File: src/rtl/bitty_fetch_pkg.sv
// bitty_fetch_pkg: state encodings and default
// widths shared by the fetch stage.
package bitty_fetch_pkg;

  typedef enum logic [1:0] {
    FS_IDLE  = 2'd0,
    FS_FETCH = 2'd1,
    FS_EXEC  = 2'd2
  } fs_state_e;

  localparam int FETCH_ADDR_W  = 8;
  localparam int FETCH_INSTR_W = 16;
  localparam int FETCH_TIMEOUT = 15;

  localparam logic [7:0] PC_RESET = 8'h00;

endpackage

File: src/rtl/fetch_watchdog.sv
// fetch_watchdog: counts FETCH cycles without ack.
// Ports: clk, rst_n, clear, en -> expired.
module fetch_watchdog #(
  parameter int LIMIT = 15
) (
  input  logic clk,
  input  logic rst_n,
  input  logic clear,
  input  logic en,
  output logic expired
);

  localparam int CW = $clog2(LIMIT + 1);

  logic [CW-1:0] cnt_q;

  always_ff @(posedge clk or negedge rst_n) begin
    if (!rst_n) begin
      cnt_q <= '0;
    end else if (clear) begin
      cnt_q <= '0;
    end else if (en) begin
      cnt_q <= cnt_q + CW'(1);
    end
  end

  // Fires during the LIMIT-th enabled cycle,
  // so the caller leaves on that edge.
  assign expired = en && (cnt_q == CW'(LIMIT - 1));

endmodule

File: src/rtl/fetch_unit.sv
// fetch_unit: PC register and imem req/ack fetch FSM.
// Optional fetch timeout under FETCH_TIMEOUT_EN.
// Ports: clk, rst_n, run_en; imem_req/addr/ack/rdata;
//  instr, instr_valid, pc; exec_done, new_pc;
//  retired (count), fetch_err (sticky timeout).
module fetch_unit
  import bitty_fetch_pkg::*;
#(
  parameter int ADDR_W         = FETCH_ADDR_W,
  parameter int INSTR_W        = FETCH_INSTR_W,
  parameter int TIMEOUT_CYCLES = FETCH_TIMEOUT
) (
  input  logic               clk,
  input  logic               rst_n,
  input  logic               run_en,
  output logic               imem_req,
  output logic [ADDR_W-1:0]  imem_addr,
  input  logic               imem_ack,
  input  logic [INSTR_W-1:0] imem_rdata,
  output logic [INSTR_W-1:0] instr,
  output logic               instr_valid,
  output logic [ADDR_W-1:0]  pc,
  input  logic               exec_done,
  input  logic [ADDR_W-1:0]  new_pc,
  output logic [15:0]        retired,
  output logic               fetch_err
);

  fs_state_e state_q, state_d;

  logic [ADDR_W-1:0]  pc_q;
  logic [INSTR_W-1:0] instr_q;
  logic [15:0]        ret_q;
  logic               req_q;
  logic               valid_q;
  logic               err_q;

  logic load_instr;
  logic retire;
  logic set_err;
  logic expired;

`ifdef FETCH_TIMEOUT_EN
  fetch_watchdog #(
    .LIMIT (TIMEOUT_CYCLES)
  ) u_wd (
    .clk     (clk),
    .rst_n   (rst_n),
    .clear   (state_q != FS_FETCH),
    .en      (state_q == FS_FETCH),
    .expired (expired)
  );
`else
  localparam int unused_timeout = TIMEOUT_CYCLES;
  assign expired = 1'b0;
`endif

  always_comb begin
    state_d    = state_q;
    load_instr = 1'b0;
    retire     = 1'b0;
    set_err    = 1'b0;
    unique case (1'b1)
      (state_q == FS_IDLE): begin
        if (run_en && !err_q)
          state_d = FS_FETCH;
      end
      (state_q == FS_FETCH): begin
        // ack wins over a same-cycle timeout
        if (imem_ack) begin
          load_instr = 1'b1;
          state_d    = FS_EXEC;
        end else if (expired) begin
          set_err = 1'b1;
          state_d = FS_IDLE;
        end
      end
      (state_q == FS_EXEC): begin
        if (exec_done) begin
          retire  = 1'b1;
          state_d = run_en ? FS_FETCH : FS_IDLE;
        end
      end
      default: state_d = FS_IDLE;
    endcase
  end

  always_ff @(posedge clk or negedge rst_n) begin
    if (!rst_n) begin
      state_q <= FS_IDLE;
      pc_q    <= ADDR_W'(PC_RESET);
      instr_q <= '0;
      ret_q   <= '0;
      req_q   <= 1'b0;
      valid_q <= 1'b0;
      err_q   <= 1'b0;
    end else begin
      state_q <= state_d;
      // req/valid are flops fed by next state
      req_q   <= (state_d == FS_FETCH);
      valid_q <= (state_d == FS_EXEC);
      if (load_instr)
        instr_q <= imem_rdata;
      if (retire) begin
        pc_q  <= new_pc;
        ret_q <= ret_q + 16'd1;
      end
      if (set_err)
        err_q <= 1'b1;
    end
  end

  assign imem_req    = req_q;
  assign imem_addr   = pc_q;
  assign instr       = instr_q;
  assign instr_valid = valid_q;
  assign pc          = pc_q;
  assign retired     = ret_q;
  assign fetch_err   = err_q;

endmodule
File: config.mk
export PLATFORM = asap7
export DESIGN_NAME = fetch_unit
export DESIGN_NICKNAME = d
export VERILOG_FILES = /design/src/rtl/bitty_fetch_pkg.sv /design/src/rtl/fetch_watchdog.sv /design/src/rtl/fetch_unit.sv
export SDC_FILE = /design/constraint.sdc
export NUM_CORES = 1
export LEC_CHECK = 0
export ABC_CLOCK_PERIOD_IN_PS = 550
export BUFFER_PORTS_ARGS = -buffer_cell BUFx4_ASAP7_75t_R
export CAP_MARGIN = 20
export CORE_UTILIZATION = 54
export CORNER = TC
export CTS_CLUSTER_SIZE = 20
export DETAILED_ROUTE_END_ITERATION = 6
export HOLD_SLACK_MARGIN = 5.0
export PLACE_DENSITY = 0.86
export RECOVER_POWER = 50
export SETUP_SLACK_MARGIN = 10.0
export SLEW_MARGIN = 5
export SYNTH_ARGS = -nofsm -noshare
export SYNTH_HDL_FRONTEND = slang
export SYNTH_SLANG_ARGS = --single-unit
File: constraint.sdc
# times in ps, capacitances in fF
create_clock -name clk -period 550 [get_ports clk]
set_input_delay 27.5 -clock clk [delete_from_list [all_inputs] [get_ports clk]]
set_output_delay 27.5 -clock clk [all_outputs]
set_load 5 [all_outputs]
File: asap7_excerpts/config.mk
# From asap7/config.mk (excerpt)
# A value set with ?= is a default, which the design's own settings replace.
export DONT_USE_CELLS          = *x1p*_ASAP7* *xp*_ASAP7*
export DONT_USE_CELLS          += SDF* ICG*
export PLACE_DENSITY ?= 0.60
export MIN_ROUTING_LAYER       ?= M2
export MIN_CLK_ROUTING_LAYER   ?= M4
export MAX_ROUTING_LAYER       ?= M7
File: asap7_excerpts/tech.lef
# From asap7/lef/asap7_tech_1x_201209.lef (excerpt)
LAYER M1
  TYPE ROUTING ;
  DIRECTION VERTICAL ;
  PITCH 0.036 ;
  WIDTH 0.018 ;
END M1
LAYER M2
  TYPE ROUTING ;
  DIRECTION HORIZONTAL ;
  WIDTH 0.018 ;
  PITCH 0.045 0.036 ;
END M2
LAYER M3
  TYPE ROUTING ;
  DIRECTION VERTICAL ;
  PITCH 0.036 ;
  WIDTH 0.018 ;
END M3
LAYER M4
  TYPE ROUTING ;
  DIRECTION HORIZONTAL ;
  PITCH 0.048 ;
  WIDTH 0.024 ;
END M4
LAYER M5
  TYPE ROUTING ;
  DIRECTION VERTICAL ;
  PITCH 0.048 ;
  WIDTH 0.024 ;
END M5
LAYER M6
  TYPE ROUTING ;
  DIRECTION HORIZONTAL ;
  PITCH 0.064 ;
  WIDTH 0.032 ;
END M6
LAYER M7
  TYPE ROUTING ;
  DIRECTION VERTICAL ;
  PITCH 0.064 ;
  WIDTH 0.032 ;
  TYPE ROUTING ;
  DIRECTION VERTICAL ;
END M7
# From asap7/lef/asap7sc7p5t_28_R_1x_220121a.lef (excerpt)
SITE asap7sc7p5t
  CLASS CORE ;
  SIZE 0.054 BY 0.270 ;
END asap7sc7p5t
File: asap7_excerpts/setRC.tcl
# From asap7/setRC.tcl (excerpt)
# kohm/um and fF/um, for estimates until the routed wires are extracted.
set_layer_rc -layer M2 -resistance 4.62311E-02 -capacitance 1.84542E-01
set_layer_rc -layer M3 -resistance 3.63251E-02 -capacitance 1.53955E-01
set_layer_rc -layer M4 -resistance 2.03083E-02 -capacitance 1.89434E-01
set_layer_rc -layer M5 -resistance 1.93005E-02 -capacitance 1.71593E-01
set_layer_rc -layer M6 -resistance 1.18619E-02 -capacitance 1.76146E-01
set_layer_rc -layer M7 -resistance 1.25311E-02 -capacitance 1.47030E-01
set_wire_rc -signal -resistance 3.23151E-02 -capacitance 1.73323E-01
set_wire_rc -clock -resistance 5.13971E-02 -capacitance 1.44549E-01
File: asap7_excerpts/cells.lib
/* Parts of the Liberty data used for synthesis and timing (excerpt, values as in the source). It
   holds, for a selection of cell families, the type with the most instances after synthesis of run
   1. It also covers part of the worst setup path after layout of run 1. Some of that path's arcs
   have their delay table, with only the index points near the path's slews and loads. Of an arc's
   conditions, only those that set its delay on the path are kept. All files have the units and
   conditions of the first. Everything else is left out. */
/* asap7/lib/NLDM/asap7sc7p5t_AO_RVT_TT_nldm_211120.lib.gz */
library (asap7sc7p5t_AO_RVT_TT_nldm_211120) {
  delay_model : table_lookup;
  capacitive_load_unit (1,ff);
  leakage_power_unit : "1pW";
  time_unit : "1ps";
  voltage_unit : "1V";
  nom_temperature : 25;
  nom_voltage : 0.7;
  operating_conditions (PVT_0P7V_25C) {
    process : 1;
    temperature : 25;
    voltage : 0.7;
  }
  cell (AO21x1_ASAP7_75t_R) {
    area : 0.08748;
    leakage_power () {
      value : 121.333;
    }
    pin (Y) {
      direction : output;
      function : "(A1 * A2) + (B)";
      max_capacitance : 46.08;
    }
    pin (A1) {
      direction : input;
      capacitance : 0.556025;
    }
    pin (A2) {
      direction : input;
      capacitance : 0.57002;
    }
    pin (B) {
      direction : input;
      capacitance : 0.570737;
    }
  }
}
/* asap7/lib/NLDM/asap7sc7p5t_INVBUF_RVT_TT_nldm_220122.lib.gz */
library (asap7sc7p5t_INVBUF_RVT_TT_nldm_211120) {
  cell (BUFx2_ASAP7_75t_R) {
    area : 0.0729;
    leakage_power () {
      value : 136.426;
    }
    pin (Y) {
      direction : output;
      function : "A";
      max_capacitance : 92.16;
    }
    pin (A) {
      direction : input;
      capacitance : 0.534279;
    }
  }
  cell (INVx1_ASAP7_75t_R) {
    area : 0.04374;
    leakage_power () {
      value : 51.1588;
    }
    pin (Y) {
      direction : output;
      function : "!A";
      max_capacitance : 46.08;
    }
    pin (A) {
      direction : input;
      capacitance : 0.619928;
    }
  }
}
/* asap7/lib/NLDM/asap7sc7p5t_SEQ_RVT_TT_nldm_220123.lib */
library (asap7sc7p5t_SEQ_RVT_TT_nldm_220123) {
  lu_table_template (delay_template_7x7) {
    variable_1 : input_net_transition;
    variable_2 : total_output_net_capacitance;
  }
  cell (DFFASRHQNx1_ASAP7_75t_R) {
    area : 0.37908;
    leakage_power () {
      value : 288.555;
    }
    pin (QN) {
      direction : output;
      function : "IQN";
      max_capacitance : 46.08;
      timing () {
        related_pin : "CLK";
        timing_sense : non_unate;
        timing_type : rising_edge;
        cell_fall (delay_template_7x7) {
          index_1 ("20, 40, 80");
          index_2 ("1.44, 2.88, 5.76");
          values ( \
            "63.2169, 72.3062, 85.7377", \
            "68.8819, 77.9739, 91.4094", \
            "77.1001, 86.1947, 99.6339" \
          );
        }
      }
    }
    pin (CLK) {
      direction : input;
      capacitance : 0.462899;
    }
    pin (D) {
      direction : input;
      capacitance : 0.561679;
    }
    pin (RESETN) {
      direction : input;
      capacitance : 0.73979;
    }
    pin (SETN) {
      direction : input;
      capacitance : 1.07945;
    }
    ff (IQN,IQNN) {
      clear : "!SETN";
      clocked_on : "CLK";
      next_state : "!D";
      preset : "!RESETN";
    }
  }
}
/* asap7/lib/NLDM/asap7sc7p5t_SIMPLE_RVT_TT_nldm_211120.lib.gz */
library (asap7sc7p5t_SIMPLE_RVT_TT_nldm_211120) {
  lu_table_template (delay_template_7x7_x1) {
    variable_1 : input_net_transition;
    variable_2 : total_output_net_capacitance;
  }
  cell (NOR2x1_ASAP7_75t_R) {
    area : 0.08748;
    leakage_power () {
      value : 82.0628;
    }
    pin (Y) {
      direction : output;
      function : "(!A * !B)";
      max_capacitance : 46.08;
    }
    pin (A) {
      direction : input;
      capacitance : 1.00136;
    }
    pin (B) {
      direction : input;
      capacitance : 1.01718;
    }
  }
  cell (OR4x1_ASAP7_75t_R) {
    area : 0.10206;
    pin (Y) {
      direction : output;
      function : "(A) + (B) + (C) + (D)";
      max_capacitance : 46.08;
      timing () {
        related_pin : "B";
        timing_sense : positive_unate;
        timing_type : combinational;
        cell_fall (delay_template_7x7_x1) {
          index_1 ("40, 80");
          index_2 ("0.72, 1.44, 2.88, 5.76");
          values ( \
            "42.1769, 46.2311, 52.866, 63.899", \
            "49.3899, 53.6617, 60.4896, 71.8317" \
          );
        }
      }
    }
    pin (A) {
      direction : input;
      capacitance : 0.596175;
    }
    pin (B) {
      direction : input;
      capacitance : 0.551855;
    }
    pin (C) {
      direction : input;
      capacitance : 0.547777;
    }
    pin (D) {
      direction : input;
      capacitance : 0.567232;
    }
  }
  cell (OR5x1_ASAP7_75t_R) {
    area : 0.11664;
    pin (Y) {
      direction : output;
      function : "(A) + (B) + (C) + (D) + (E)";
      max_capacitance : 46.08;
      timing () {
        related_pin : "E";
        timing_sense : positive_unate;
        timing_type : combinational;
        cell_fall (delay_template_7x7_x1) {
          index_1 ("20, 40, 80");
          index_2 ("1.44, 2.88, 5.76, 11.52, 23.04");
          values ( \
            "52.9409, 60.2208, 72.0801, 92.6114, 130.787", \
            "56.1852, 63.4548, 75.3126, 95.836, 134.026", \
            "61.1164, 68.4875, 80.4544, 101.062, 139.182" \
          );
        }
      }
    }
    pin (A) {
      direction : input;
      capacitance : 0.516661;
    }
    pin (B) {
      direction : input;
      capacitance : 0.469667;
    }
    pin (C) {
      direction : input;
      capacitance : 0.468006;
    }
    pin (D) {
      direction : input;
      capacitance : 0.468636;
    }
    pin (E) {
      direction : input;
      capacitance : 0.505944;
    }
  }
  cell (XNOR2x1_ASAP7_75t_R) {
    area : 0.17496;
    pin (Y) {
      direction : output;
      function : "(A * B) + (!A * !B)";
      max_capacitance : 46.08;
      timing () {
        related_pin : "B";
        timing_sense : negative_unate;
        timing_type : combinational;
        when : "!A";
        cell_rise (delay_template_7x7_x1) {
          index_1 ("10, 20, 40, 80");
          index_2 ("0.72, 1.44, 2.88");
          values ( \
            "11.5028, 14.4283, 20.1253", \
            "13.9732, 17.0987, 22.7931", \
            "17.5456, 21.2578, 27.8276", \
            "22.6463, 27.2954, 35.4204" \
          );
        }
      }
    }
    pin (A) {
      direction : input;
      capacitance : 1.51956;
    }
    pin (B) {
      direction : input;
      capacitance : 1.51635;
    }
  }
}
-- Word-level counts from Yosys, hierarchy flattened
Index checks and enable logic that the tools add are counted.
- RAM bits: 0
- logic and storage cells: 21
- memory bits (read-only): 0
- bits in registers: 44
- bits in latches: 0
- memories kept: 0
- output and inout bits: 51
- add/sub/neg operators: 1
- multiplexer cells: 9
- bitwise gates (word level): 0
- eq/ne operators: 4
- reduce and logical (&&, ||, !) cells: 1
- div/mod/pow operators: 0
- $mul: 0
- shifts and indexed selects: 0
- order comparisons: 0
- operator list (kind ; number):
    $add 16x1->16 const B ; 1
    $mux 2 ; 3
    $pmux 2 s3 ; 1
    $mux 1 ; 5
    $eq 2x1->1 const B ; 2
    $eq 2x2->1 const B ; 2
    $logic_not 2->1 ; 1

-- Longest topological paths before layout
Gate-level depths: netlist of run 1.
- word-level depth: 4
- depth in mapped cells: 6

-- Worst setup path before layout of run 1
OpenSTA, ideal clock, no wires.
- path type: flip-flop to flip-flop
- start: register ret_q[4], in the netlist retired[4]
- end: register ret_q[14], in the netlist retired[14]
- arrival: 255.8 ps
- setup time: 28.0 ps
- setup slack: 266.3 ps
- stages on the path, launching flop included: 6
- data required time: 522.0 ps
- path through: DFFASRHQNx1 OR4x1 OR5x1 BUFx6f OR5x1 XNOR2x1
- longest elaborated chain between the ends: 1
- ends and longest elaborated chain (item ; line ; source):
    start: declaration ; fetch_unit.sv:33 ; logic [15:0] ret_q;
    start signal: assignment ; fetch_unit.sv:106 ; ret_q <= ret_q + 16'd1;
    $add 16x1->16 ; fetch_unit.sv:106 ;
Every way passes these cells.
A chain may end at the register's enable or synchronous reset.

-- Worst setup path after layout of run 1
Ends and elaborated chain as after synthesis.

-- Use of the excerpt's cells after synthesis of run 1
- instances and area (library cell ; number ; area (sq um)):
    INVx1 ; 44 ; 1.925
    DFFASRHQNx1 ; 42 ; 15.921
    NOR2x1 ; 27 ; 2.362
    AO21x1 ; 24 ; 2.100
    BUFx2 ; 14 ; 1.021
    XNOR2x1 ; 3 ; 0.525
    OR5x1 ; 2 ; 0.233
    OR4x1 ; 2 ; 0.204
    types not in the excerpt (13) ; 36 ; 4.082
    total ; 194 ; 28.373

-- Worst setup path after layout of run 1, arc by arc
With extracted wires. A load is pins plus wire; the timer also models wire resistance, so a delay can differ from the table's value at that load.
- path type: flip-flop to flip-flop
- launch clock arrival: 53.1 ps
- arcs (library cell ; timing arc ; edges ; input wire delay (ps) ; slew at the input (ps) ; fanout ; load capacitance (fF) ; arc delay (ps)):
    DFFASRHQNx1 ; CLK->QN ; rise->fall ; 0.0 ; 35.5 ; 5 ; 3.96 ; 81.6
    OR4x1 ; B->Y ; fall->fall ; 0.3 ; 46.7 ; 2 ; 1.77 ; 48.9
    OR5x1 ; E->Y ; fall->fall ; 0.2 ; 22.3 ; 9 ; 7.18 ; 77.2
    OR5x1 ; E->Y ; fall->fall ; 0.7 ; 62.6 ; 1 ; 1.61 ; 59.8
    XNOR2x1 ; B->Y ; fall->rise ; 0.1 ; 23.3 ; 1 ; 0.64 ; 14.2
- arrival: 336.2 ps
- data required time: 584.2 ps
- setup slack: 248.0 ps

==> results of run 1 <==
[per-stage QoR]
stage | area (um2) | worst slack, ps | hold WS, ps | utilization | power [W]
detailed placement | 38.6 | 255 | 51.1 | 0.765 | 0.000402
global route | 41.2 | 245 | 6.96 | 0.816 | 0.000456
floorplan | 30.2 | 266 | 6.34 | - | 0.000323
global placement | 38.6 | 259 | 50.9 | 0.765 | 0.000399
CTS | 41.2 | 251 | 8.72 | 0.817 | 0.000444
finish | 41.2 | 248 | 10.8 | 0.816 | 0.000442
[report_power, final]
| group | switching (W) | total (W) | internal [W] |
|---|---|---|---|
| Clock | 0.0000258 | 0.0000387 | 0.0000129 |
| Combinational | 0.000135 | 0.000250 | 0.000115 |
| Sequential | 0.0000271 | 0.000154 | 0.000127 |
[Yosys cell counts (all sizes together), types with 2 or more instances]
cell / count
BUF: 15
INV: 44
AO21: 24
OAI21: 2
AND2: 2
DFFASRHQN: 42
AND3: 2
NAND2: 2
OR4: 4
OR2: 2
OR3: 8
OR5: 2
XNOR2: 14
NOR2: 27
[flip-flops by register name, indices dropped and copies added (netlist names)]
| name | cells |
|---|---|
| instr | 16 |
| imem_addr | 8 |
| state_q | 2 |
| retired | 16 |
[final timing paths]
path                                    end  slack (ps)  depth (start not counted)
min in group asynchronous          instr[0]          21                          4
max in group asynchronous         instr[10]         427                          5
worst min-delay path               instr[4]          11                          4
worst min register to register  retired[15]          67                          2
worst max register to register  retired[14]         248                          4
worst max-delay path            retired[14]         248                          4
[routing by layer]
metal / GRT usage / vias up / part of all wire
M3: 0.173 / 145 / 0.50
M1: - / 808 / -
M4: 0.0283 / 53 / 0.083
M6: 0 / 0 / 0
M2: 0.166 / 1076 / 0.33
M5: 0.0503 / 0 / 0.085
M7: 0 / - / 0
[critical path, stage by stage (launching register included)]
cell,delay [ps]
DFFASRHQNx1_ASAP7_75t_R,82
OR4x1_ASAP7_75t_R,49
OR5x1_ASAP7_75t_R,77
OR5x1_ASAP7_75t_R,60
XNOR2x1_ASAP7_75t_R,14
[repair_timing]
action,4_1_cts,5_1_grt
resized for setup,0,0
endpoints found under the hold margin,66,0
setup endpoints to repair,0,0
setup buffers,0,0
hold buffers,29,0
[cell families after synthesis]
family	share of synthesized area
flops	0.561
compound gates	0.0899
simple gates	0.156
buf+inv	0.109
xor+xnor	0.0807
other cells	0.00308
[area by class of cell]
class | instances | area (um2)
Sequential cell | 42 | 15.9
Timing Repair Buffer | 108 | 10.1
Multi-Input combinational cell | 91 | 9.27
Fill cell | 244 | 9.26
Inverter | 44 | 1.92
Tie cell | 43 | 1.88
Tap cell | 52 | 1.52
Clock buffer | 7 | 0.510
==> report_table.html, run 1 <==
<table>
<tr><th>Metric</th><th>Value</th></tr>
<tr><th colspan="2">Yosys</th></tr>
<tr><td>Synth Register Bits</td><td>42</td></tr>
<tr><td>Async set or reset register ratio after synthesis</td><td>1.00</td></tr>
<tr><td>Average instance area after synthesis</td><td>0.146 um2</td></tr>
<tr><td>Total number of yosys warnings</td><td>1</td></tr>
<tr><td>Most frequently used flop master after synthesis</td><td>DFFASRHQNx1_ASAP7_75t_R</td></tr>
<tr><td>Library cell with the largest summed area after synthesis</td><td>DFFASRHQNx1_ASAP7_75t_R</td></tr>
<tr><td>Post-synthesis cell area</td><td>28.4 um2</td></tr>
<tr><td>Area fraction of the dominant cell type after synthesis</td><td>0.561</td></tr>
<tr><td>Post-Synthesis Cells</td><td>194</td></tr>
<tr><td>Synth top area cells</td><td>DFFASRHQNx1_ASAP7_75t_R, NOR2x1_ASAP7_75t_R, AO21x1_ASAP7_75t_R</td></tr>
<tr><td>Post-synth cell types</td><td>21</td></tr>
<tr><td>Share of the yosys chip area belonging to registers</td><td>0.561</td></tr>
<tr><th colspan="2">Layout</th></tr>
<tr><td>Final net count</td><td>364</td></tr>
<tr><td>Commonest non-fill, non-tap cell in the layout</td><td>BUFx4_ASAP7_75t_R</td></tr>
<tr><td>Area overhead of the layout relative to synthesis</td><td>45.1%</td></tr>
<tr><td>Commonest cells after routing, fill and taps aside</td><td>BUFx4_ASAP7_75t_R, INVx1_ASAP7_75t_R, DFFASRHQNx1_ASAP7_75t_R, TIEHIx1_ASAP7_75t_R, BUFx2_ASAP7_75t_R</td></tr>
<tr><td>Fraction of layout instances using a drive strength above 1</td><td>0.397</td></tr>
<tr><td>Antenna cells</td><td>0</td></tr>
<tr><td>Post-route insts no fill</td><td>387</td></tr>
<tr><th colspan="2">Drt</th></tr>
<tr><td>Via total after detailed routing</td><td>2082</td></tr>
<tr><td>Starting DRT DRC Count</td><td>30</td></tr>
<tr><td>M3 routed wirelength</td><td>280 um</td></tr>
<tr><td>Routed length on M2</td><td>187 um</td></tr>
<tr><td>ANT nets after route</td><td>0</td></tr>
<tr><td>Average vias per placed instance</td><td>5.38</td></tr>
<tr><td>Number of optimization iterations in the first detailed-route pass</td><td>2</td></tr>
<tr><td>Final routed DRC violation total</td><td>0</td></tr>
<tr><td>Aggregate routed wire length</td><td>564 um</td></tr>
<tr><td>Routed M4 length</td><td>47 um</td></tr>
<tr><td>Average wire per standard cell</td><td>1.46 um</td></tr>
<tr><th colspan="2">Clocking</th></tr>
<tr><td>H-tree depth</td><td>2</td></tr>
<tr><td>Clock transition at the registers of the reported paths</td><td>36 ps</td></tr>
<tr><td>TritonCTS clock tree</td><td>built</td></tr>
<tr><td>Total clock buffers created by CTS</td><td>5</td></tr>
<tr><td>Sink Count</td><td>42</td></tr>
<tr><td>CTS max path bufs</td><td>2</td></tr>
<tr><td>Clock insertion delay at the later pin of the skew report</td><td>53 ps</td></tr>
<tr><td>Clk Tree Root Cell</td><td>BUFx2_ASAP7_75t_R</td></tr>
<tr><th colspan="2">Setup path</th></tr>
<tr><td>Reg-to-Reg Start</td><td>retired[4]</td></tr>
<tr><td>Startpoint kind of the worst setup timing path</td><td>register</td></tr>
<tr><td>Endpoint required time on the critical path</td><td>584 ps</td></tr>
<tr><td>Worst-path maximum fanout</td><td>9</td></tr>
<tr><td>Kind of critical path</td><td>register to register</td></tr>
<tr><td>Setup crit start</td><td>retired[4]</td></tr>
<tr><td>Sort of element at the end of the critical path</td><td>register</td></tr>
<tr><td>Endpoint arrival time on the critical path</td><td>336 ps</td></tr>
<tr><th colspan="2">Flow run</th></tr>
<tr><td>Count of maximum capacitance violations</td><td>0</td></tr>
<tr><th colspan="2">Timing</th></tr>
<tr><td>Final critical-path share of the clock period</td><td>0.549</td></tr>
<tr><td>Post-layout minimum cycle time</td><td>302 ps</td></tr>
<tr><td>Number of setup violations in the final report</td><td>0</td></tr>
<tr><td>Relative slew margins</td><td>0.541</td></tr>
<tr><td>Setup repair after global routing missed its margin</td><td>false</td></tr>
<tr><td>Slew of the pin with the lowest slew margin</td><td>147 ps</td></tr>
<tr><td>Fmax</td><td>3310 MHz</td></tr>
<tr><td>Setup total negative slack</td><td>0 ps</td></tr>
<tr><td>Final Slew Violations</td><td>0</td></tr>
<tr><td>Count of final hold-check violations</td><td>0</td></tr>
<tr><td>Worst clock skew</td><td>6.04 ps</td></tr>
<tr><th colspan="2">Power</th></tr>
<tr><td>Static leakage power</td><td>30.5 nW</td></tr>
<tr><td>Worst-case vdd ir drop</td><td>2450 uV</td></tr>
<tr><td>Total power divided by cell area</td><td>10700 nW/um2</td></tr>
<tr><th colspan="2">Global route</th></tr>
<tr><td>Total gr overflow</td><td>0</td></tr>
<tr><td>Pin count of the biggest net entering global routing</td><td>30</td></tr>
<tr><td>First-pass GRT wire length</td><td>926 um</td></tr>
<tr><td>Vias in the first global route</td><td>2053</td></tr>
<tr><td>Aggregate global-route resource usage</td><td>0.0848</td></tr>
<tr><th colspan="2">Min path</th></tr>
<tr><td>Beginning of the worst hold path</td><td>imem_rdata[4]</td></tr>
<tr><td>Class of the tightest hold or removal check</td><td>input port to register</td></tr>
<tr><th colspan="2">Status</th></tr>
<tr><td>Result of the run</td><td>completed</td></tr>
<tr><th colspan="2">Die</th></tr>
<tr><td>Total die area</td><td>85.5 um2</td></tr>
<tr><td>Number of primary I/O pins</td><td>80</td></tr>
<tr><td>Row count</td><td>26</td></tr>
<tr><td>Height of the die</td><td>9.25 um</td></tr>
<tr><td>Starting utilization of the core area</td><td>0.563</td></tr>
<tr><td>Die W</td><td>9.25 um</td></tr>
<tr><td>Floorplan core area</td><td>50.4 um2</td></tr>
<tr><th colspan="2">Placement</th></tr>
<tr><td>Port bufs</td><td>78</td></tr>
<tr><td>Detailed placement HPWL</td><td>404 um</td></tr>
<tr><td>Routability congestion estimate</td><td>0.506</td></tr>
<tr><td>Placed cells</td><td>351</td></tr>
</table>
(Power assumes the default switching activity.)
==> run 2, diff against run 1 <==
Settings changed: ABC_CLOCK_PERIOD_IN_PS 550 to 275, CORE_UTILIZATION 54 to 46, PLACE_DENSITY 0.86 to 0.78.
Clock period 550 ps to 275 ps, I/O delays scaled along.
==> report_table.html, run 2 (same netlist as run 1, synthesis figures left out) <==
<table>
<tr><th>Metric</th><th>Value</th></tr>
<tr><th colspan="2">Clocking</th></tr>
<tr><td>Clock transition at the registers of the reported paths</td><td>38 ps (+3 ps)</td></tr>
<tr><td>Clock insertion delay at the later pin of the skew report</td><td>54 ps (about the same)</td></tr>
<tr><td>Total clock buffers created by CTS</td><td>5 (unchanged)</td></tr>
<tr><td>Sink Count</td><td>42 (unchanged)</td></tr>
<tr><td>Clk Tree Root Cell</td><td>BUFx2_ASAP7_75t_R</td></tr>
<tr><td>Quantity of gates resized following cts</td><td>0 (unchanged)</td></tr>
<tr><td>H-tree depth</td><td>2 (unchanged)</td></tr>
<tr><td>CTS max path bufs</td><td>2 (unchanged)</td></tr>
<tr><td>TritonCTS clock tree</td><td>built</td></tr>
<tr><th colspan="2">Layout</th></tr>
<tr><td>Number of fill cells in the layout</td><td>309 (+27%)</td></tr>
<tr><td>Post-route insts no fill</td><td>428 (+11%)</td></tr>
<tr><td>Footprint of the multi-input gates</td><td>9.27 um2 (unchanged)</td></tr>
<tr><td>Sequential cell area in the final layout</td><td>15.9 um2 (unchanged)</td></tr>
<tr><td>Area overhead of the layout relative to synthesis</td><td>56.7%</td></tr>
<tr><td>Commonest cells after routing, fill and taps aside</td><td>BUFx4_ASAP7_75t_R, BUFx2_ASAP7_75t_R, INVx1_ASAP7_75t_R</td></tr>
<tr><td>Fraction of layout instances using a drive strength above 1</td><td>0.457 (+0.0600)</td></tr>
<tr><td>Non-Filler Cell Area, Final</td><td>44.5 um2 (+8.0%)</td></tr>
<tr><td>Antenna cells</td><td>0 (unchanged)</td></tr>
<tr><td>Final net count</td><td>400 (+9.9%)</td></tr>
<tr><td>Commonest non-fill, non-tap cell in the layout</td><td>BUFx4_ASAP7_75t_R</td></tr>
<tr><th colspan="2">Drt</th></tr>
<tr><td>Aggregate routed wire length</td><td>603 um (+6.9%)</td></tr>
<tr><td>Starting DRT DRC Count</td><td>20 (-33%)</td></tr>
<tr><td>Final routed DRC violation total</td><td>0 (unchanged)</td></tr>
<tr><td>Average vias per placed instance</td><td>5.19 (-3.5%)</td></tr>
<tr><td>Number of optimization iterations in the first detailed-route pass</td><td>2 (unchanged)</td></tr>
<tr><td>Via total after detailed routing</td><td>2223 (+6.8%)</td></tr>
<tr><td>Average wire per standard cell</td><td>1.41 um (-3.3%)</td></tr>
<tr><td>ANT nets after route</td><td>0 (unchanged)</td></tr>
<tr><th colspan="2">Timing</th></tr>
<tr><td>Number of setup violations in the final report</td><td>1 (+1)</td></tr>
<tr><td>Final critical-path share of the clock period</td><td>1.00 (+0.452)</td></tr>
<tr><td>Fmax</td><td>3630 MHz (+9.7%)</td></tr>
<tr><td>Relative slew margins</td><td>0.429 (-0.112)</td></tr>
<tr><td>Slew of the pin with the lowest slew margin</td><td>183 ps (+35.8 ps)</td></tr>
<tr><td>Post-layout minimum cycle time</td><td>275 ps (-26.7 ps)</td></tr>
<tr><td>Worst clock skew</td><td>5.92 ps (-0.122 ps)</td></tr>
<tr><td>Count of final hold-check violations</td><td>0 (unchanged)</td></tr>
<tr><td>Setup repair after global routing missed its margin</td><td>true</td></tr>
<tr><td>WHS</td><td>9.33 ps (-1.49 ps)</td></tr>
<tr><td>Final Slew Violations</td><td>0 (unchanged)</td></tr>
<tr><td>Final worst slack</td><td>-0.259 ps (-248 ps)</td></tr>
<tr><th colspan="2">Min path</th></tr>
<tr><td>Hold Path Depth</td><td>5 (+1)</td></tr>
<tr><td>Hold Path Sink</td><td>instr[4]</td></tr>
<tr><td>Class of the tightest hold or removal check</td><td>input port to register</td></tr>
<tr><td>Beginning of the worst hold path</td><td>imem_rdata[4]</td></tr>
<tr><th colspan="2">Power</th></tr>
<tr><td>Combinational fraction of design power</td><td>0.569 (+0.004)</td></tr>
<tr><td>Switching portion of total power</td><td>0.413 (-0.0120)</td></tr>
<tr><td>Internal power summed over all cells</td><td>0.000551 W (+120%)</td></tr>
<tr><td>Static leakage power</td><td>34.9 nW (+15%)</td></tr>
<tr><td>Proportion of power drawn by the clock network</td><td>0.113 (+0.025)</td></tr>
<tr><td>Total power divided by cell area</td><td>21100 nW/um2 (+96%)</td></tr>
<tr><td>Worst-case vdd ir drop</td><td>4190 uV (+71%)</td></tr>
<tr><td>Relative contribution of sequential cells to total power</td><td>0.318 (-0.030)</td></tr>
<tr><td>Power spent charging and discharging nets</td><td>0.000387 W (+110%)</td></tr>
<tr><th colspan="2">Flow run</th></tr>
<tr><td>Count of maximum capacitance violations</td><td>0 (unchanged)</td></tr>
<tr><th colspan="2">Placement</th></tr>
<tr><td>Placed cells</td><td>363 (+3.4%)</td></tr>
<tr><td>Detailed placement HPWL</td><td>417 um (+3.3%)</td></tr>
<tr><td>Placed inst area</td><td>39.4 um2 (+2.3%)</td></tr>
<tr><td>Port bufs</td><td>78 (unchanged)</td></tr>
<tr><td>Pre-CTS setup slack</td><td>1.68 ps (-253 ps)</td></tr>
<tr><td>Routability congestion estimate</td><td>0.511 (+1.0%)</td></tr>
<tr><th colspan="2">Setup path</th></tr>
<tr><td>Endpoint arrival time on the critical path</td><td>310 ps (-26 ps)</td></tr>
<tr><td>Worst r2r path cells</td><td>4 (unchanged)</td></tr>
<tr><td>Kind of critical path</td><td>register to register</td></tr>
<tr><td>Sort of element at the end of the critical path</td><td>register</td></tr>
<tr><td>Worst setup slack for register-to-register paths</td><td>-0.3 ps (-248 ps)</td></tr>
<tr><td>Startpoint kind of the worst setup timing path</td><td>register</td></tr>
<tr><td>Capture instance of the worst register-to-register path</td><td>retired[14]</td></tr>
<tr><td>Reg-to-Reg Start</td><td>retired[5]</td></tr>
<tr><td>Worst-path maximum fanout</td><td>7 (-2)</td></tr>
<tr><td>Endpoint required time on the critical path</td><td>310 ps (-274 ps)</td></tr>
<tr><th colspan="2">Global route</th></tr>
<tr><td>First-pass GRT wire length</td><td>999 um (+7.9%)</td></tr>
<tr><td>Vias in the first global route</td><td>2216 (+7.9%)</td></tr>
<tr><td>Pin count of the biggest net entering global routing</td><td>43 (+43%)</td></tr>
<tr><td>Total gr overflow</td><td>0 (unchanged)</td></tr>
<tr><td>Aggregate global-route resource usage</td><td>0.0799 (-0.00485)</td></tr>
<tr><th colspan="2">Status</th></tr>
<tr><td>Violated checks</td><td>negative setup slack</td></tr>
<tr><td>Result of the run</td><td>finished, violations left</td></tr>
<tr><th colspan="2">Die</th></tr>
<tr><td>Total die area</td><td>97.1 um2 (+14%)</td></tr>
<tr><td>Height of the die</td><td>9.85 um (+6.5%)</td></tr>
<tr><td>Starting utilization of the core area</td><td>0.483 (-0.0801)</td></tr>
<tr><td>Floorplan core area</td><td>58.8 um2 (+17%)</td></tr>
<tr><td>Die W</td><td>9.85 um (+6.5%)</td></tr>
<tr><td>Row count</td><td>28 (+7.7%)</td></tr>
<tr><td>Number of primary I/O pins</td><td>80 (unchanged)</td></tr>
</table>
==> run 2: cell types whose count changed in the layout (fill, tap and decap cells not counted), sizes merged <==
cell	change
BUF	+37
==> run 2: repair_timing <==
action | CTS | global route
endpoints found under the setup margin | 5 | 7
endpoints found under the hold margin | 68 | 0
setup buffers | 3 | 1
pin swaps | 4 | 6
hold buffers | 53 | 0
==> run 2: power groups by stage <==
stage	clock network (W)	logic, W	registers [W]
6_report	0.000106	0.000534	0.000299
3_5_place_dp	0	0.000517	0.000304
3_3_place_gp	0	0.000513	0.000303
4_1_cts	0.000107	0.000534	0.000298
2_1_floorplan	0	0.000338	0.000307
5_1_grt	0.000111	0.000554	0.000303
==> run 2: layout make-up <==
type                       instances  area share
clock buffer                       8      0.0184
inverter                          44      0.0433
tap                               56      0.0367
multi-input combinational         91       0.209
tie                               43      0.0423
timing repair buffer             144       0.293
sequential                        42       0.358
==> run 2: worst max-delay path, cell delays in order, from the launching register on <==
cell                     delay, ps
DFFASRHQNx1_ASAP7_75t_R         70
OR4x1_ASAP7_75t_R               45
OR5x1_ASAP7_75t_R               67
OR5x1_ASAP7_75t_R               58
XNOR2x1_ASAP7_75t_R             15
==> run 2: how the worst max path moves through the flow <==
stage               start           to  slack, ps  cells after the start
3_5_place_dp   retired[4]  retired[14]          2                      4
5_1_grt        retired[5]  retired[14]         -4                      4
3_3_place_gp   retired[4]  retired[14]          8                      4
6_report       retired[5]  retired[14]       -0.3                      4
4_1_cts        retired[5]  retired[14]          6                      4
2_1_floorplan  retired[4]  retired[14]         -6                      5
==> run 2: routing by layer <==
metal  GRT usage  part of all wire  vias to the layer above  wire length [um]
M7             0                 0                        -                 0
M6             0                 0                        0                 0
M5        0.0425             0.071                        0                43
M4        0.0316             0.093                       44                56
M3         0.164              0.51                      132               305
M2         0.154              0.33                     1166               197
M1             -                 -                      881                 -
==> run 2: per-stage QoR <==
stage / util / setup TNS (ps) / total power, W
4_1_cts: 0.755 / 0 / 0.000940
2_1_floorplan: - / -8.52 / 0.000646
3_3_place_gp: 0.671 / 0 / 0.000816
6_report: 0.756 / -0.259 / 0.000938
3_5_place_dp: 0.671 / 0 / 0.000822
5_1_grt: 0.756 / -4.30 / 0.000968
==> run 3, diff against run 2 <==
Settings changed: GPL_TIMING_DRIVEN set to 0, HOLD_SLACK_MARGIN 5.0 to 15.0.
==> report_table.html, run 3 (same netlist as run 1, synthesis figures left out) <==
<table>
<tr><th>Metric</th><th>Value</th></tr>
<tr><th colspan="2">Status</th></tr>
<tr><td>Result of the run</td><td>completed</td></tr>
<tr><th colspan="2">Global route</th></tr>
<tr><td>Total gr overflow</td><td>0 (unchanged)</td></tr>
<tr><td>Pin count of the biggest net entering global routing</td><td>43 (unchanged)</td></tr>
<tr><td>Aggregate global-route resource usage</td><td>0.0788 (-0.00109)</td></tr>
<tr><td>Vias in the first global route</td><td>2164 (-2.3%)</td></tr>
<tr><td>First-pass GRT wire length</td><td>987 um (-1.2%)</td></tr>
<tr><th colspan="2">Flow run</th></tr>
<tr><td>Count of maximum capacitance violations</td><td>0 (unchanged)</td></tr>
<tr><th colspan="2">Setup path</th></tr>
<tr><td>Worst-path maximum fanout</td><td>9 (+2)</td></tr>
<tr><td>Kind of critical path</td><td>register to register</td></tr>
<tr><td>Slowest cell on crit path</td><td>DFFASRHQNx1_ASAP7_75t_R</td></tr>
<tr><td>Critical path, cell by cell</td><td>OR4x1, OR5x1, BUFx6f, OR5x1, XNOR2x1</td></tr>
<tr><td>Worst r2r path cells</td><td>5 (+1)</td></tr>
<tr><td>Worst setup slack for register-to-register paths</td><td>8 ps (+8 ps)</td></tr>
<tr><td>Delay contributed by the slowest stage of the critical path</td><td>67 ps (-3 ps)</td></tr>
<tr><td>Cell seen most often among critical-path stages</td><td>OR5x1_ASAP7_75t_R</td></tr>
<tr><td>Sort of element at the end of the critical path</td><td>register</td></tr>
<tr><td>Capture instance of the worst register-to-register path</td><td>retired[14]</td></tr>
<tr><td>Startpoint kind of the worst setup timing path</td><td>register</td></tr>
<tr><td>Endpoint required time on the critical path</td><td>310 ps (about the same)</td></tr>
<tr><td>Reg-to-Reg Start</td><td>retired[5]</td></tr>
<tr><td>Endpoint arrival time on the critical path</td><td>302 ps (-8 ps)</td></tr>
<tr><th colspan="2">Clocking</th></tr>
<tr><td>Total clock buffers created by CTS</td><td>5 (unchanged)</td></tr>
<tr><td>Clk Tree Root Cell</td><td>BUFx2_ASAP7_75t_R</td></tr>
<tr><td>Sink Count</td><td>42 (unchanged)</td></tr>
<tr><td>Clock insertion delay at the later pin of the skew report</td><td>52 ps (-2 ps)</td></tr>
<tr><td>H-tree depth</td><td>2 (unchanged)</td></tr>
<tr><td>TritonCTS clock tree</td><td>built</td></tr>
<tr><td>CTS max path bufs</td><td>2 (unchanged)</td></tr>
<tr><td>Clock transition at the registers of the reported paths</td><td>34 ps (-4 ps)</td></tr>
<tr><th colspan="2">Layout</th></tr>
<tr><td>Commonest cells after routing, fill and taps aside</td><td>BUFx2_ASAP7_75t_R, BUFx4_ASAP7_75t_R, INVx1_ASAP7_75t_R</td></tr>
<tr><td>Antenna cells</td><td>0 (unchanged)</td></tr>
<tr><td>Area overhead of the layout relative to synthesis</td><td>62.9%</td></tr>
<tr><td>Final net count</td><td>428 (+7.0%)</td></tr>
<tr><td>Utilization after layout</td><td>0.786 (+0.0298)</td></tr>
<tr><td>Post-route insts no fill</td><td>455 (+6.3%)</td></tr>
<tr><td>Fraction of layout instances using a drive strength above 1</td><td>0.496 (+0.0393)</td></tr>
<tr><td>Commonest non-fill, non-tap cell in the layout</td><td>BUFx2_ASAP7_75t_R</td></tr>
<tr><th colspan="2">Die</th></tr>
<tr><td>Total die area</td><td>97.1 um2 (unchanged)</td></tr>
<tr><td>Number of primary I/O pins</td><td>80 (unchanged)</td></tr>
<tr><td>Row count</td><td>28 (unchanged)</td></tr>
<tr><td>Die W</td><td>9.85 um (unchanged)</td></tr>
<tr><td>Starting utilization of the core area</td><td>0.483 (unchanged)</td></tr>
<tr><td>Floorplan core area</td><td>58.8 um2 (unchanged)</td></tr>
<tr><td>Height of the die</td><td>9.85 um (unchanged)</td></tr>
<tr><th colspan="2">Timing</th></tr>
<tr><td>Number of setup violations in the final report</td><td>0 (-1)</td></tr>
<tr><td>Worst clock skew</td><td>4.32 ps (-1.60 ps)</td></tr>
<tr><td>Relative slew margins</td><td>0.396 (-0.0331)</td></tr>
<tr><td>Final Slew Violations</td><td>0 (unchanged)</td></tr>
<tr><td>Final critical-path share of the clock period</td><td>0.971 (-0.0296)</td></tr>
<tr><td>Setup total negative slack</td><td>0 ps (+0.259 ps)</td></tr>
<tr><td>Post-layout minimum cycle time</td><td>267 ps (-8.13 ps)</td></tr>
<tr><td>Final worst slack</td><td>7.87 ps (+8.13 ps)</td></tr>
<tr><td>Slew of the pin with the lowest slew margin</td><td>193 ps (+10.6 ps)</td></tr>
<tr><td>Count of final hold-check violations</td><td>0 (unchanged)</td></tr>
<tr><td>Setup repair after global routing missed its margin</td><td>true</td></tr>
<tr><td>Fmax</td><td>3740 MHz (+3.0%)</td></tr>
<tr><th colspan="2">Placement</th></tr>
<tr><td>Placed cells</td><td>369 (+1.7%)</td></tr>
<tr><td>Detailed placement HPWL</td><td>424 um (+1.6%)</td></tr>
<tr><td>Port bufs</td><td>78 (unchanged)</td></tr>
<tr><td>Pre-CTS setup slack</td><td>-13.1 ps (-14.8 ps)</td></tr>
<tr><td>Routability congestion estimate</td><td>0.533 (+4.2%)</td></tr>
<tr><th colspan="2">Power</th></tr>
<tr><td>Worst-case vdd ir drop</td><td>4350 uV (+3.8%)</td></tr>
<tr><td>Proportion of power drawn by the clock network</td><td>0.084 (-0.029)</td></tr>
<tr><td>Overall power of the completed layout</td><td>0.000934 W (-0.49%)</td></tr>
<tr><td>Combinational fraction of design power</td><td>0.591 (+0.022)</td></tr>
<tr><td>Internal power summed over all cells</td><td>0.000542 W (-1.5%)</td></tr>
<tr><td>Relative contribution of sequential cells to total power</td><td>0.325 (+0.007)</td></tr>
<tr><td>Power spent charging and discharging nets</td><td>0.000391 W (+1.0%)</td></tr>
<tr><td>Total power divided by cell area</td><td>20200 nW/um2 (-4.3%)</td></tr>
<tr><td>Switching portion of total power</td><td>0.419 (+0.00620)</td></tr>
<tr><td>Static leakage power</td><td>36.5 nW (+4.5%)</td></tr>
<tr><th colspan="2">Drt</th></tr>
<tr><td>Average wire per standard cell</td><td>1.43 um (+1.6%)</td></tr>
<tr><td>Aggregate routed wire length</td><td>651 um (+8.0%)</td></tr>
<tr><td>Number of optimization iterations in the first detailed-route pass</td><td>4 (+2)</td></tr>
<tr><td>Via total after detailed routing</td><td>2394 (+7.7%)</td></tr>
<tr><td>ANT nets after route</td><td>0 (unchanged)</td></tr>
<tr><td>Average vias per placed instance</td><td>5.26 (+1.3%)</td></tr>
<tr><td>Starting DRT DRC Count</td><td>44 (+120%)</td></tr>
<tr><td>Final routed DRC violation total</td><td>0 (unchanged)</td></tr>
<tr><th colspan="2">Min path</th></tr>
<tr><td>Beginning of the worst hold path</td><td>new_pc[4]</td></tr>
<tr><td>Hold Path Sink</td><td>imem_addr[4]</td></tr>
<tr><td>Hold Path Depth</td><td>4 (-1)</td></tr>
<tr><td>Class of the tightest hold or removal check</td><td>input port to register</td></tr>
</table>
-- run 3: worst max path at each step --
stage               start           to  cells after the start
6_report       retired[5]  retired[14]                      5
5_1_grt        retired[5]  retired[14]                      5
4_1_cts        retired[4]  retired[14]                      5
3_5_place_dp   retired[4]  retired[14]                      5
3_3_place_gp   retired[4]  retired[14]                      5
2_1_floorplan  retired[4]  retired[14]                      5
-- run 3: final cells by class --
cell class	count	area (um2)
buffer	15	1.18
clock buffer	7	0.510
fill	286	12.6
inverter	44	1.92
multi-input combinational	91	9.33
sequential	42	15.9
tap	56	1.63
tie	43	1.88
timing repair buffer	157	13.8
-- run 3: what timing repair did --
action / in CTS / in global routing
pin swaps: 1 / 3
endpoints found under the setup margin: 7 / 14
setup buffers: 6 / 3
resized for setup: 1 / 1
hold buffers: 54 / 16
hold endpoints to repair: 68 / 16
-- run 3: power by group through the flow --
stage,Clock [W],Sequential (W),Combinational [W]
4_1_cts,0.0000793,0.000303,0.000548
2_1_floorplan,0,0.000307,0.000338
3_3_place_gp,0,0.000313,0.000510
3_5_place_dp,0,0.000314,0.000513
5_1_grt,0.0000854,0.000307,0.000571
6_report,0.0000787,0.000303,0.000552
-- run 3: through the flow --
stage / instance area [um2] / hold slack [ps]
floorplan: 30.2 / -7.41
global placement: 39.8 / 37.2
detailed placement: 39.8 / 37.3
CTS: 44.8 / 15.2
global route: 46.2 / 14.3
finish: 46.2 / 18.6
-- run 3: metal layers --
metal / global-route usage / wire [um]
M7: 0 / 0
M6: 0 / 0
M5: 0.0412 / 45
M4: 0.0333 / 57
M3: 0.160 / 338
M2: 0.152 / 209
-- run 3: worst max-delay path: cells and delay by family, from the launching register on --
family	cells	cell delay, ps
AND/OR/NAND/NOR	3	144
flip-flops	1	67
buffers and inverters	1	24
XOR/XNOR	1	14
